### config.mk
export PLATFORM = asap7
export DESIGN_NAME = tree_router_split
export DESIGN_NICKNAME = d
export VERILOG_FILES = /design/src/rtl/noc_pkg.sv /design/src/rtl/sync_fifo.sv /design/src/rtl/tree_router_split.sv
export SDC_FILE = /design/constraint.sdc
export NUM_CORES = 1
export LEC_CHECK = 0
export ABC_AREA = 1
export BUFFER_PORTS_ARGS = -buffer_cell BUFx2_ASAP7_75t_R
export CAP_MARGIN = 25
export CORE_ASPECT_RATIO = 1.75
export CORE_MARGIN = 1
export CORE_UTILIZATION = 51
export CORNER = BC
export DETAILED_ROUTE_END_ITERATION = 12
export HOLD_SLACK_MARGIN = 5.0
export PLACE_DENSITY = 0.78
export SLEW_MARGIN = 20
export SYNTH_ARGS = -nofsm -noshare
export SYNTH_HDL_FRONTEND = slang
export SYNTH_SLANG_ARGS = --single-unit
### constraint.sdc
# times in ps, capacitances in fF
create_clock -name clk -period 200 [get_ports clk]
set_clock_uncertainty 15 [all_clocks]
set_input_delay 50 -clock clk [delete_from_list [all_inputs] [get_ports clk]]
set_output_delay 50 -clock clk [all_outputs]
set_load 0.5 [all_outputs]
### src/rtl/noc_pkg.sv
// Shared NoC definitions: router FSM state type and the route-decision rule.
package noc_pkg;

  typedef enum logic [1:0] {
    ST_IDLE = 2'd0,
    ST_SEL  = 2'd1,
    ST_DATA = 2'd2
  } route_state_t;

  // Returns the output port (0 or 1) for a destination field.
  // Leaf nodes match a masked address; interior nodes branch on the address
  // bit belonging to their tree level (MSB first).
  function automatic logic route_port(
    input logic [31:0] dest,
    input int          addr_w,
    input logic        leaf,
    input logic [31:0] node_addr,
    input logic [31:0] node_mask,
    input int          level
  );
    logic p;
    if (leaf) p = ((dest & node_mask) != node_addr);
    else      p = dest[addr_w - 1 - level];
    return p;
  endfunction

endpackage

### src/rtl/sync_fifo.sv
// Show-ahead synchronous FIFO. Push is ignored when full, pop when empty;
// the head entry is visible on pop_data whenever empty is low.
module sync_fifo #(
  parameter int DATA_W = 9,
  parameter int DEPTH  = 2
) (
  input  logic              clk,
  input  logic              reset,
  input  logic              push,
  input  logic [DATA_W-1:0] push_data,
  input  logic              pop,
  output logic [DATA_W-1:0] pop_data,
  output logic              full,
  output logic              empty
);

  localparam int AW = $clog2(DEPTH);
  localparam logic [AW:0] FULL_CNT = DEPTH[AW:0];

  logic [DATA_W-1:0] mem [DEPTH];
  logic [AW-1:0]     wr_ptr;
  logic [AW-1:0]     rd_ptr;
  logic [AW:0]       count;
  logic              do_push;
  logic              do_pop;

  assign full     = (count == FULL_CNT);
  assign empty    = (count == '0);
  assign do_push  = push && !full;
  assign do_pop   = pop && !empty;
  assign pop_data = mem[rd_ptr];

  // Storage, pointers and occupancy; pointers wrap naturally (power-of-two depth).
  always_ff @(posedge clk) begin
    if (reset) begin
      wr_ptr <= '0;
      rd_ptr <= '0;
      count  <= '0;
      for (int i = 0; i < DEPTH; i++) mem[i] <= '0;
    end else begin
      if (do_push) begin
        mem[wr_ptr] <= push_data;
        wr_ptr      <= wr_ptr + 1'b1;
      end
      if (do_pop) rd_ptr <= rd_ptr + 1'b1;
      case ({do_push, do_pop})
        2'b10:   count <= count + 1'b1;
        2'b01:   count <= count - 1'b1;
        default: count <= count;
      endcase
    end
  end

endmodule

### src/rtl/tree_router_split.sv
// Binary tree router node: buffers input packets, announces the chosen port
// on the select side channel, then presents the packet on that port.
// Handshake rule on every channel: a transfer happens when valid and ready are
// both high at a rising edge; once valid is raised it stays high with its data
// unchanged until that transfer. No ready input reaches any output combinationally.
module tree_router_split
  import noc_pkg::*;
#(
  parameter int                DATA_W    = 9,
  parameter int                ADDR_W    = 4,
  parameter int                ADDR_LSB  = 5,
  parameter int                LEAF      = 0,
  parameter logic [ADDR_W-1:0] NODE_ADDR = 4'b0110,
  parameter logic [ADDR_W-1:0] NODE_MASK = 4'b1110,
  parameter int                LEVEL     = 3,
  parameter int                DEPTH     = 2,
  parameter int                CNT_W     = 16
) (
  input  logic              clk,
  input  logic              reset,
  input  logic              in_valid,
  output logic              in_ready,
  input  logic [DATA_W-1:0] in_data,
  output logic              out0_valid,
  input  logic              out0_ready,
  output logic [DATA_W-1:0] out0_data,
  output logic              out1_valid,
  input  logic              out1_ready,
  output logic [DATA_W-1:0] out1_data,
  output logic              s_valid,
  input  logic              s_ready,
  output logic              s_data,
  input  logic              cnt_clr,
  output logic [CNT_W-1:0]  cnt0,
  output logic [CNT_W-1:0]  cnt1,
  output route_state_t      dbg_state
);

  route_state_t      state;
  logic              ready_en;
  logic              fifo_full;
  logic              fifo_empty;
  logic              fifo_pop;
  logic [DATA_W-1:0] fifo_dout;
  logic [ADDR_W-1:0] dest;
  logic              route;
  logic [DATA_W-1:0] data_q;
  logic              port_q;
  logic              hs0;
  logic              hs1;

  // ready_en keeps in_ready low for the first cycle out of reset.
  assign in_ready  = ready_en && !fifo_full;
  assign fifo_pop  = (state == ST_IDLE) && !fifo_empty;
  assign dest      = fifo_dout[ADDR_LSB +: ADDR_W];
  assign route     = route_port(32'(dest), ADDR_W, (LEAF != 0), 32'(NODE_ADDR),
                                32'(NODE_MASK), LEVEL);
  assign s_data    = port_q;
  assign out0_data = data_q;
  assign out1_data = data_q;
  assign hs0       = out0_valid && out0_ready;
  assign hs1       = out1_valid && out1_ready;
  assign dbg_state = state;

  sync_fifo #(.DATA_W(DATA_W), .DEPTH(DEPTH)) u_fifo (
    .clk       (clk),
    .reset     (reset),
    .push      (in_valid && in_ready),
    .push_data (in_data),
    .pop       (fifo_pop),
    .pop_data  (fifo_dout),
    .full      (fifo_full),
    .empty     (fifo_empty)
  );

  // Route FSM: take the FIFO head, announce its port, then deliver it.
  always_ff @(posedge clk) begin
    if (reset) begin
      state      <= ST_IDLE;
      ready_en   <= 1'b0;
      data_q     <= '0;
      port_q     <= 1'b0;
      s_valid    <= 1'b0;
      out0_valid <= 1'b0;
      out1_valid <= 1'b0;
    end else begin
      ready_en <= 1'b1;
      case (state)
        ST_IDLE: begin
          if (!fifo_empty) begin
            data_q  <= fifo_dout;
            port_q  <= route;
            s_valid <= 1'b1;
            state   <= ST_SEL;
          end
        end
        ST_SEL: begin
          if (s_ready) begin
            s_valid    <= 1'b0;
            out0_valid <= !port_q;
            out1_valid <= port_q;
            state      <= ST_DATA;
          end
        end
        ST_DATA: begin
          if (port_q ? out1_ready : out0_ready) begin
            out0_valid <= 1'b0;
            out1_valid <= 1'b0;
            state      <= ST_IDLE;
          end
        end
        default: state <= ST_IDLE;
      endcase
    end
  end

  // Per-port delivered-packet counters; saturate at all-ones, clear has priority.
  always_ff @(posedge clk) begin
    if (reset || cnt_clr) begin
      cnt0 <= '0;
      cnt1 <= '0;
    end else begin
      if (hs0 && (cnt0 != '1)) cnt0 <= cnt0 + 1'b1;
      if (hs1 && (cnt1 != '1)) cnt1 <= cnt1 + 1'b1;
    end
  end

endmodule
# Yosys cells after proc, flatten, opt, wreduce, memory -nomap -nowiden

Memory sizes are Yosys's and may differ from the RTL's. A register that Yosys moved wholly into a read port is not among the register bits.
Cells that the tools add are included.

Register bits after elaboration: 52
Bits in writable memories: 18
Bits of input ports: 16
Output and inout bits: 57
Word-level logic and storage cells: 78
Memories: 1

Memory list:

| memory     | words | width | rd ports | clocked after memory_dff | write ports | line            | RTL |
|---|---|---|---|---|---|---|---|
| u_fifo.mem | 2     | 9     | 1        | 1                        | 2           | sync_fifo.sv:20 | `logic [DATA_W-1:0] mem [DEPTH];` |

$add $sub $neg: 6
Eq/ne operators: 10
Muxes and demuxes: 25
Bitwise gates (word level): 1
Reductions and logical operators: 23

Operator list:

| cell                    | number |
|---|---|
| $add A16 B1 Y16 const B | 2 |
| $ne A16 B16 Y1 const B  | 2 |
| $mux W1                 | 16 |
| $logic_and A1 B1 Y1     | 9 |
| $mux W9                 | 1 |
| $reduce_and A3 Y1       | 3 |
| $reduce_or A9 Y1        | 1 |
| $eq A2 B2 Y1 const B    | 3 |
| $mux W2                 | 3 |
| $ne A2 B2 Y1 const B    | 3 |
| $pmux W1 S2             | 3 |
| $pmux W2 S3             | 1 |
| $reduce_bool A2 Y1      | 3 |
| $eq A2 B1 Y1 const B    | 2 |
| $logic_not A2 Y1        | 2 |
| $pmux W2 S2             | 1 |
| $logic_not A1 Y1        | 3 |
| $add A1 B1 Y1 const B   | 2 |
| $add A2 B1 Y2 const B   | 1 |
| $reduce_and A2 Y1       | 1 |
| $sub A2 B1 Y2 const B   | 1 |
| $logic_or A1 B1 Y1      | 1 |
| $not A1 Y1              | 1 |

# Depth between registers and ports, before layout

Gate-level depths: netlist (run 1).

Depth after elaboration: 10
Gate-level depth with buffers: 8
Gate-level depth less buffers: 8

# Modules after synthesis

From an unflattened synthesis (run 1), not the netlist that was laid out.

Cells, all modules: 488
Area total of the unflattened synthesis: 58.437 sq um

Modules (own cells, without submodules):

| module            | instances | cells an instance | area each (sq um) | sequential area each (sq um) |
|---|---|---|---|---|
| tree_router_split | 1         | 353               | 40.372            | 13.705 |
| sync_fifo         | 1         | 135               | 18.065            | 6.707 |

# Worst setup path after synthesis (run 1)

No wires, ideal clock.

Path type: flip-flop to flip-flop
Start point: reg cnt1[4]
End point: reg cnt1[5]
Library setup time: 11.6 ps
Arrival time: 179.3 ps
Required time: 173.4 ps
Setup slack: -5.9 ps
Cell stages (with the launch flop): 9
Path buffers: 1
Period minus slack after synthesis: 205.9 ps
Cell sequence: DFFHQNx1 -> NOR2x2 -> NAND2x1 -> NOR3x2 -> AOI21x1 -> INVx4 -> BUFx12f -> NAND2x1 -> AOI21x1

Word-level cells in the longest chain between the ends: 2
Elaborated cells on any way between the ends: 3
Classes of those cells: add/sub (1); eq/ne (1); reduce/logical (1)

RTL lines:

| what                                                    | line                     | RTL |
|---|---|---|
| from (decl)                                             | tree_router_split.sv:35  | `output logic [CNT_W-1:0] cnt1,` |
| from (signal assigned)                                  | tree_router_split.sv:124 | `if (hs1 && (cnt1 != '1)) cnt1 <= cnt1 + 1'b1;` |
| branches (longest 2 deep; another with $add A16 B1 Y16) | -                        |  |

Parallel ways; which one is timed is not known.
A chain may end at the register's enable or synchronous reset.

# Final worst setup path (run 1)

Start point: reg cnt1[4]
End point: out cnt1[4]

No word-level cell between the ends.

==> metrics.md, run 1 <==
| Metric | Value |
|---|---|
| Core Box Area | `about 110 um^2` |
| Top cell type's share of synthesized area | `between 30% and 40%` |
| Post-Synthesis Cell Area | `between 50 and 60 um^2` |
| Total design power | `roughly 1.7 mW` |
| CTS tree | `built` |
| DRT iter0 DRCs | `25` |
| Final-report hold violation count | `0` |
| DRT Pass-1 Iters | `3` |
| Least-Margin Pin Slew | `about 83 ps` |
| Post-synthesis async set-or-reset flop share | `0%` |
| CP Launch Type | `register` |
| Top cells by area, synth | `DFFHQNx1 37%, AOI21x1 10%, NAND2x1 7.6%` |
| WL per Instance | `roughly 1.5 um` |
| Post-Layout Cell Count | `652` |
| Die Ht | `~16 um` |
| Post-synth cell types | `27` |
| GRT Total Usage | `under 10%` |
| Peak supply drop | `0.00564 V` |
| Hold Crit Class | `primary input to register` |
| Max Clk Rate | `between 5 and 6 GHz` |
| DP Worst Slack | `between 5 and 6 ps` |
| Antenna-violating nets left | `0` |
| Row count | `50` |
| Reg2Reg Depth | `7` |
| Via density | `between 5 and 6` |
| Longest Clk Path Bufs | `2` |
| Die area | `between 150 and 200 um^2` |
| Ports | `73` |
| Synth warn | `1` |
| Share of cells above drive strength 1 | `about 37%` |
| Post-synthesis instance total | `442` |
| Worst EP arrival | `132 ps` |
| MaxCap Viol Count | `0` |
| Slew Limit Headroom | `73.9%` |
| Drt total wl | `994 um` |
| Hold endpoint | `u_fifo.wr_ptr$_SDFFE_PP0P_` |
| Setup ws final | `between 3 and 4 ps` |
| Syn nets | `between 400 and 500` |
| Die X | `9.86 um` |
| RSZ-0062 raised after global routing | `true` |
| Syn_area_per_cell | `approximately 0.12 um^2` |
| DRC | `0` |
| CTS sink cnt | `70` |
| Dpl cells | `slightly above 600` |
| CTS root buf | `BUFx4` |
| Vias in the first global route | `around 3800` |
| Final hold slack | `about 8 ps` |
| Worst-Skew Late Latency | `about 47 ps` |
| H-tree depth | `3` |
| GRT overflow | `0` |
| Register bit total from synthesis | `70` |
| Hpwl dp | `around 790 um` |
| PwrDens | `around 24000 nW/um^2` |
| Final setup violation count | `0` |
| Hold path cells | `3` |
| Worst Path Required | `between 100 and 150 ps` |
| Number of diodes | `0` |
| Routed vias | `about 3800` |
| Most frequent cell after synthesis | `INVx1` |
| Final Cycle Share | `between 90% and 100%` |
| Placed cell area | `approximately 63 um^2` |
| Fin. max-slew vios | `0` |
| Port Buffer Count | `72` |
| Ys flop type | `DFFHQNx1` |
| Reg2reg start | `cnt1[0]$_SDFFE_PP0P_` |
| Reg2Reg Capture Point | `cnt1[10]$_SDFFE_PP0P_` |
| Largest net degree at the start of global routing | `19` |
| Register area share after synthesis | `between 30% and 40%` |
| Status | `completed` |
| Fin crit period | `a little under 200 ps` |
| GP Congestion | `between 0.5 and 0.6` |
| Post-synth top cells | `76 x INVx1, 70 x DFFHQNx1, 49 x AOI21x1` |
| Crit Path Category | `register to output pin` |
| Synth area leader | `DFFHQNx1` |
| Final instance area | `67.7 um^2` |
| R2r setup slk | `~6.0 ps` |
| Endpoint class of the critical path | `output pin` |
| Reg clk slew, reported paths | `18 ps` |
| Hold path start | `in_valid` |
| CTS buffer count | `9` |
| First-pass GRT wire length | `about 1600 um` |
| P_leak | `~42 nW` |
| Net count, final | `about 560` |
| CP max FO | `3` |
| Initial Utilization | `~52%` |
| Area Growth Syn to Fin | `22.8%` |
==> cell families after synthesis <==
family          Yosys count  share of synthesized area [%]
simple gates            137                           24.7
compound gates          118                           24.3
buf+inv                 104                           10.2
xor+xnor                 13                           3.78
flops                    70                           37.0
==> where the power goes <==
group,total [mW],internal (mW),switching (mW)
clock,0.452,0.251,0.201
sequential,0.694,0.646,0.0483
combinational,0.509,0.242,0.267
==> metrics by stage <==
stage / setup TNS [ps] / utilization [%]
floorplan: -38.5 / -
global placement: 0 / 60.1
detailed placement: 0 / 60.1
CTS: 0 / 63.1
global route: -6.36 / 64.1
finish: 0 / 64.1
==> worst max-delay path by stage <==
stage / startpoint / end / slack, ps / cells past startpoint
3_3_place_gp: cnt0[0]$_SDFFE_PP0P_ / cnt0[12]$_SDFFE_PP0P_ / 9 / 8
5_1_grt: u_fifo.count[0]$_SDFFE_PP0P_ / in_ready / -3 / 2
2_1_floorplan: cnt1[1]$_SDFFE_PP0P_ / cnt1[5]$_SDFFE_PP0P_ / -3 / 8
3_5_place_dp: cnt0[1]$_SDFFE_PP0P_ / cnt0[12]$_SDFFE_PP0P_ / 5 / 8
4_1_cts: cnt0[11]$_SDFFE_PP0P_ / cnt0[11] / 0.03 / 3
6_report: cnt1[4]$_SDFFE_PP0P_ / cnt1[4] / 3 / 3
==> worst max-delay path, stage by stage, from the launching register on <==
cell and delay [ps]:
DFFHQNx2 44, BUFx3 17, INVx1 10, BUFx2 14
==> cells in the final DEF, fill, tap and decap left out, types with 12 or more instances in the layout <==
master / count
AND2x2: 12
AO21x1: 24
DFFHQNx1: 66
OAI22x1: 18
INVx1: 69
AOI21x1: 49
NAND2x1: 46
XOR2x2: 12
OA21x2: 13
NOR2x1: 43
OAI21x1: 14
BUFx3: 31
BUFx2: 82
==> per-layer routing <==
metal | global-route usage [%] | up-vias | routed length [um]
M1 | - | 1593 | -
M2 | 13.8 | 2033 | 322
M3 | 19.2 | 126 | 564
M4 | 2.92 | 49 | 63
M5 | 3.35 | 0 | 44
M6 | 0 | 0 | 0
M7 | 0 | - | 0
==> area by class of cell <==
| class | count | area (um^2) |
|---|---|---|
| timing repair buffer | 117 | 9.27 |
| fill | 566 | 38.0 |
| sequential | 70 | 20.5 |
| inverter | 81 | 3.75 |
| clock inverter | 3 | 0.248 |
| tap | 100 | 2.92 |
| clock buffer | 13 | 1.85 |
| multi-input combinational | 268 | 29.2 |
==> registers in the layout, indices dropped and copies added (netlist names), named ones only <==
register       count
u_fifo.mem        18
out1_valid         1
out0_data          9
out0_valid         1
s_valid            1
u_fifo.count       2
dbg_state          2
ready_en           1
u_fifo.rd_ptr      1
cnt0              16
cnt1              16
u_fifo.wr_ptr      1
==> what timing repair did <==
item                                    4_1_cts  5_1_grt
hold endpoints to repair                     19        0
hold buffers                                 10        0
endpoints found under the setup margin        5       18
resized for setup                             3        8
setup buffers                                 4       10
pin swaps                                     0        2
No activity file was read; power rests on OpenSTA's default activity.
==> run 2, diff against run 1 <==
- CORE_MARGIN: 1 -> 3
==> metrics.md, run 2 (synthesis results as in run 1) <==
| Metric | Value |
|---|---|
| Status | `completed` |
| Routed vias | `3889 (+2.3%)` |
| Via density | `5.87 (+0.77%)` |
| GRT overflow | `0 (unchanged)` |
| First-pass GRT wire length | `1800 um (+10%)` |
| Busiest layer in global routing | `M3` |
| M4 Use GR | `3.31% (+0.40 points)` |
| Least-Margin Pin Slew | `59.5 ps (-23.9 ps)` |
| Ports | `73 (unchanged)` |
| Worst Path Required | `135 ps (about the same)` |
| Worst-Skew Late Latency | `48 ps (about the same)` |
| Vias in the first global route | `3790 (-0.13%)` |
| GP Congestion | `0.549 (-2.6%)` |
| M3 Use GR | `11.4% (-7.8 points)` |
| Hold Crit Class | `primary input to register` |
| Hpwl dp | `931 um (+17%)` |
| Post-route core utilization | `65.3% (+1.2 points)` |
| Share of cells above drive strength 1 | `37.5% (+0.77 points)` |
| DRT Pass-1 Iters | `2 (-1)` |
| Total design power | `1.75 mW (+5.8%)` |
| RSZ-0062 raised after global routing | `true` |
| Commonest non-fill, non-tap cell in the layout | `BUFx2` |
| Net count, final | `573 (+1.8%)` |
| Peak supply drop | `0.00650 V (+15%)` |
| P_leak | `43.8 nW (+3.5%)` |
| Most flops, register | `u_fifo.mem` |
| Die area | `274 um^2 (+76%)` |
| Area Growth Syn to Fin | `25.1%` |
| Reg clk slew, reported paths | `18 ps (about the same)` |
| Layout fillers | `572 (+1.1%)` |
| Max FFs per register | `18 (unchanged)` |
| Longest Clk Path Bufs | `2 (unchanged)` |
| Hold path cells | `3 (unchanged)` |
| Number of diodes | `0 (unchanged)` |
| CP max stage cell | `DFFHQNx2` |
| Slew Limit Headroom | `81.4% (+7.5 points)` |
| Reg2Reg Depth | `7 (unchanged)` |
| Hold path start | `in_valid` |
| CTS sink cnt | `70 (unchanged)` |
| CTS buffer count | `9 (unchanged)` |
| WL per Instance | `1.75 um (+15%)` |
| CTS tree | `built` |
| Worst EP arrival | `133 ps (about the same)` |
| Final Cycle Share | `98.9% (+0.48 points)` |
| R2r setup slk | `6 ps (about the same)` |
| Largest net degree at the start of global routing | `19 (unchanged)` |
| Port Buffer Count | `72 (unchanged)` |
| Reg2reg start | `cnt1[0]$_SDFFE_PP0P_` |
| CTS root buf | `BUFx4` |
| H-tree depth | `3 (unchanged)` |
| Die X | `13.9 um (+41%)` |
| Antenna-violating nets left | `0 (unchanged)` |
| PwrDens | `25400 nW/um^2 (+3.9%)` |
| Initial Utilization | `52.2% (unchanged)` |
| Die Ht | `19.8 um (+25%)` |
| GRT Total Usage | `5.11% (-3.0 points)` |
| Max Clk Rate | `5.06 GHz (-0.48%)` |
| Crit path largest cell delay | `44 ps (about the same)` |
| MaxCap Viol Count | `0 (unchanged)` |
| Crit Path Category | `register to output pin` |
| Hold endpoint | `u_fifo.wr_ptr$_SDFFE_PP0P_` |
| M2 Usage GRT | `8.14% (-5.6 points)` |
| Drt total wl | `1160 um (+16%)` |
| Final setup violation count | `0 (unchanged)` |
| Reg2Reg Capture Point | `cnt1[11]$_SDFFE_PP0P_` |
| CP max FO | `3 (unchanged)` |
| Ordered list of cells on the worst path | `BUFx3 > INVx1 > BUFx2` |
| CP Launch Type | `register` |
| Final hold slack | `7.01 ps (-1.20 ps)` |
| Core Box Area | `106 um^2 (unchanged)` |
| Commonest non-fill, non-tap cells in the layout | `80 x BUFx2, 70 x INVx1, 66 x DFFHQNx1` |
| Fin crit period | `198 ps (+0.959 ps)` |
| DRC | `0 (unchanged)` |
| Final-report hold violation count | `0 (unchanged)` |
| Endpoint class of the critical path | `output pin` |
| Row count | `50 (unchanged)` |
| Regs by FF count | `u_fifo.mem x18, cnt0 x16, cnt1 x16` |
| DRT iter0 DRCs | `50 (+100%)` |
| Fin. max-slew vios | `0 (unchanged)` |
==> run 2: cell types whose count changed in the layout (fill, tap and decap cells not counted) <==
cell and delta:
BUFx12 -2, BUFx2 -2, BUFx24 +2, BUFx3 +11
BUFx4f +1, INVx1 +1, INVx2 -1, INVx3 +1
INVx4 -1, NAND2x1 +1, NAND2x2 -1
==> run 2: what timing repair did <==
item                                    CTS  global route
setup buffers                             6            16
endpoints found under the setup margin    7            24
resized for setup                         5             8
hold endpoints to repair                 18             0
hold buffers                              9             0
pin swaps                                 0             3
gates cloned                              0             2
==> run 2: worst max path at each step <==
stage	from	end	slack [ps]	cells after the start
2_1_floorplan	cnt1[1]$_SDFFE_PP0P_	cnt1[5]$_SDFFE_PP0P_	-3	8
3_3_place_gp	cnt1[1]$_SDFFE_PP0P_	cnt1[14]$_SDFFE_PP0P_	7	7
3_5_place_dp	cnt1[1]$_SDFFE_PP0P_	cnt1[14]$_SDFFE_PP0P_	4	7
4_1_cts	cnt0[0]$_SDFFE_PP0P_	cnt0[0]	0.2	2
5_1_grt	cnt1[4]$_SDFFE_PP0P_	cnt1[4]	-3	3
6_report	cnt1[4]$_SDFFE_PP0P_	cnt1[4]	2	3
==> run 2: stage by stage <==
step	worst slack, ps	std cells	cell area [um^2]	setup TNS [ps]
finish	2.30	662	69.0	0
global route	-3.48	662	69.0	-3.98
CTS	0.169	645	67.4	0
detailed placement	3.87	614	63.6	0
global placement	6.82	614	63.6	0
floorplan	-3.43	442	55.2	-38.5
==> run 2: layout make-up <==
class | count | area [um^2] | share of cell area, %
Inverter | 81 | 3.76 | 5.45
Clock inverter | 2 | 0.146 | 0.211
Tap cell | 100 | 2.92 | 4.23
Multi-Input combinational cell | 268 | 29.2 | 42.3
Clock buffer | 14 | 2.38 | 3.44
Timing Repair inverter | 1 | 0.0583 | 0.0845
Sequential cell | 70 | 20.5 | 29.7
Timing Repair Buffer | 126 | 10.1 | 14.6
==> run 2: metal layers <==
layer / up-vias / routed length, um
M3: 168 / 618
M6: 0 / 0
M1: 1613 / -
M7: - / 0
M5: 0 / 55
M2: 2061 / 340
M4: 47 / 141
==> run 2: critical path, delay by kind of cell, from the launching register on <==
family,cells,cell delay [ps]
buf+inv,3,41
flops,1,44
==> run 2: report_power, final <==
part	switching [mW]	internal, mW	total [mW]
combinational	0.282	0.252	0.535
sequential	0.0424	0.645	0.688
clock	0.205	0.324	0.529
total	0.530	1.22	1.75
==> run 3, diff against run 2 <==
- CORE_MARGIN: 3 -> not set
- HOLD_SLACK_MARGIN: 5.0 -> not set
==> metrics.md, run 3 (synthesis results as in run 1) <==
| Metric | Value |
|---|---|
| Status | `completed` |
| Worst EP arrival | `132 ps (about the same)` |
| CTS tree | `built` |
| Post-route core utilization | `63.3% (-1.9 points)` |
| Drt total wl | `980 um (-15%)` |
| GRT overflow | `0 (unchanged)` |
| First-pass GRT wire length | `1610 um (-11%)` |
| CTS sink cnt | `70 (unchanged)` |
| Commonest non-fill, non-tap cell in the layout | `BUFx2` |
| Antenna-violating nets left | `0 (unchanged)` |
| CP startpoint | `u_fifo.count[0]$_SDFFE_PP0P_` |
| Fin. max-slew vios | `0 (unchanged)` |
| DRT Pass-1 Iters | `3 (+1)` |
| Peak supply drop | `0.00565 V (-13%)` |
| Die X | `9.86 um (-29%)` |
| Row count | `50 (unchanged)` |
| Ports | `73 (unchanged)` |
| Final setup violation count | `0 (unchanged)` |
| Endpoint class of the critical path | `output pin` |
| Reg2reg start | `cnt1[0]$_SDFFE_PP0P_` |
| Port Buffer Count | `72 (unchanged)` |
| Die Ht | `15.8 um (-20%)` |
| Commonest non-fill, non-tap cells in the layout | `73 x BUFx2, 69 x INVx1, 66 x DFFHQNx1` |
| Worst-Skew Late Latency | `47 ps (about the same)` |
| PwrDens | `24700 nW/um^2 (-2.8%)` |
| Ordered list of cells on the worst path | `AOI21x1 > BUFx2` |
| DP Worst Slack | `5.19 ps (+1.32 ps)` |
| WL per Instance | `1.53 um (-13%)` |
| Regs by FF count | `u_fifo.mem x18, cnt0 x16, cnt1 x16` |
| Hpwl dp | `794 um (-15%)` |
| Core Box Area | `106 um^2 (unchanged)` |
| Final-report hold violation count | `0 (unchanged)` |
| Reg2Reg Capture Point | `cnt1[10]$_SDFFE_PP0P_` |
| DRC | `0 (unchanged)` |
| CP Launch Type | `register` |
| GRT Total Usage | `8.03% (+2.9 points)` |
| Net count, final | `553 (-3.5%)` |
| Max FFs per register | `18 (unchanged)` |
| Longest Clk Path Bufs | `2 (unchanged)` |
| Least-Margin Pin Slew | `82.5 ps (+23.0 ps)` |
| Fin crit period | `197 ps (-0.637 ps)` |
| Setup crit end | `in_ready` |
| CP max FO | `4 (+1)` |
| MaxCap Viol Count | `0 (unchanged)` |
| CP max stage cell | `DFFHQNx2` |
| Crit path largest cell delay | `51 ps (+7 ps)` |
| Worst Path Required | `135 ps (about the same)` |
| RSZ-0062 raised after global routing | `true` |
| Slew Limit Headroom | `74.2% (-7.2 points)` |
| Final Cycle Share | `98.5% (-0.32 points)` |
| H-tree depth | `3 (unchanged)` |
| Max Clk Rate | `5.07 GHz (+0.32%)` |
| R2r setup slk | `7 ps (about the same)` |
| Largest net degree at the start of global routing | `19 (unchanged)` |
| DRT iter0 DRCs | `20 (-60%)` |
| Crit Path Category | `register to output pin` |
| Setup ws final | `2.93 ps (+0.637 ps)` |
| GP Congestion | `0.563 (+2.7%)` |
| Initial Utilization | `52.2% (unchanged)` |
| Vias in the first global route | `3747 (-1.1%)` |
| CTS root buf | `BUFx4` |
| Routed vias | `3761 (-3.3%)` |
| Most flops, register | `u_fifo.mem` |
| Die area | `155 um^2 (-43%)` |
| P_leak | `41.7 nW (-4.8%)` |
| Via density | `5.86 (-0.28%)` |
| Reg clk slew, reported paths | `18 ps (about the same)` |
| Area Growth Syn to Fin | `21.4%` |
| CTS buffer count | `9 (unchanged)` |
| Reg2Reg Depth | `7 (unchanged)` |
| Number of diodes | `0 (unchanged)` |
| Share of cells above drive strength 1 | `35.4% (-2.1 points)` |
| Hold Crit Class | `primary input to register` |
## run 3: cell types whose count changed in the layout (fill, tap and decap cells not counted), sizes merged
cell and change:
BUF -20
## run 3: area by class of cell
type / instances / area (um^2)
flip-flops and latches: 70 / 20.5
repair buffers: 107 / 8.53
well taps: 100 / 2.92
inverters: 81 / 3.75
multi-input cells: 268 / 29.2
clock buffers: 13 / 1.85
clock inverters: 3 / 0.248
fillers: 565 / 38.8
## run 3: worst min-delay path by stage
stage / to / start / depth (start not counted)
detailed placement: u_fifo.mem[1][1]$_SDFFCE_PN0P_ / u_fifo.mem[1][1]$_SDFFCE_PN0P_ / 1
global placement: u_fifo.mem[1][1]$_SDFFCE_PN0P_ / u_fifo.mem[1][1]$_SDFFCE_PN0P_ / 1
floorplan: u_fifo.mem[1][1]$_SDFFCE_PN0P_ / u_fifo.mem[1][1]$_SDFFCE_PN0P_ / 1
finish: u_fifo.mem[0][0]$_SDFFCE_PN0P_ / in_data[0] / 3
CTS: u_fifo.mem[0][0]$_SDFFCE_PN0P_ / in_data[0] / 3
global route: u_fifo.mem[0][0]$_SDFFCE_PN0P_ / in_data[0] / 3
## run 3: repair_timing
action                                 CTS  global route
gates resized for setup                  3             7
hold buffers                             0             1
endpoints found under the hold margin    0             2
pin swaps                                0             2
setup endpoints to repair                5            16
setup buffers                            4             9
## run 3: metal layers
| layer | up-vias | track usage (%) | wire [um] |
|---|---|---|---|
| M7 | - | 0 | 0 |
| M6 | 0 | 0 | 0 |
| M5 | 0 | 3.27 | 44 |
| M4 | 49 | 2.81 | 63 |
| M3 | 139 | 18.8 | 554 |
| M2 | 2000 | 13.7 | 318 |
| M1 | 1573 | - | - |
## run 3: worst max-delay path, delay by kind of cell, from the launching register on
family                 cells  cell delay, ps
flip-flops                 1              51
AO/OA/AOI/OAI              1              17
buffers and inverters      1              16
## run 3: metrics by stage
step                      TNS [ps]  power [mW]  hold WS [ps]  cell area (um^2)  cells
after global routing         -5.38        1.70         0.117              66.9    642
after CTS                        0        1.66         0.641              66.0    632
after global placement           0        1.21          18.8              63.5    612
final                            0        1.65          1.77              66.9    642
after detailed placement         0        1.22          19.2              63.5    612
after floorplan              -38.5        1.11          17.8              55.2    442
## run 3: power breakdown
part           internal [mW]  switching (mW)  total (mW)
clock                  0.251           0.202       0.452
combinational          0.239           0.266       0.505
sequential             0.646          0.0483       0.695
total                   1.14           0.516        1.65
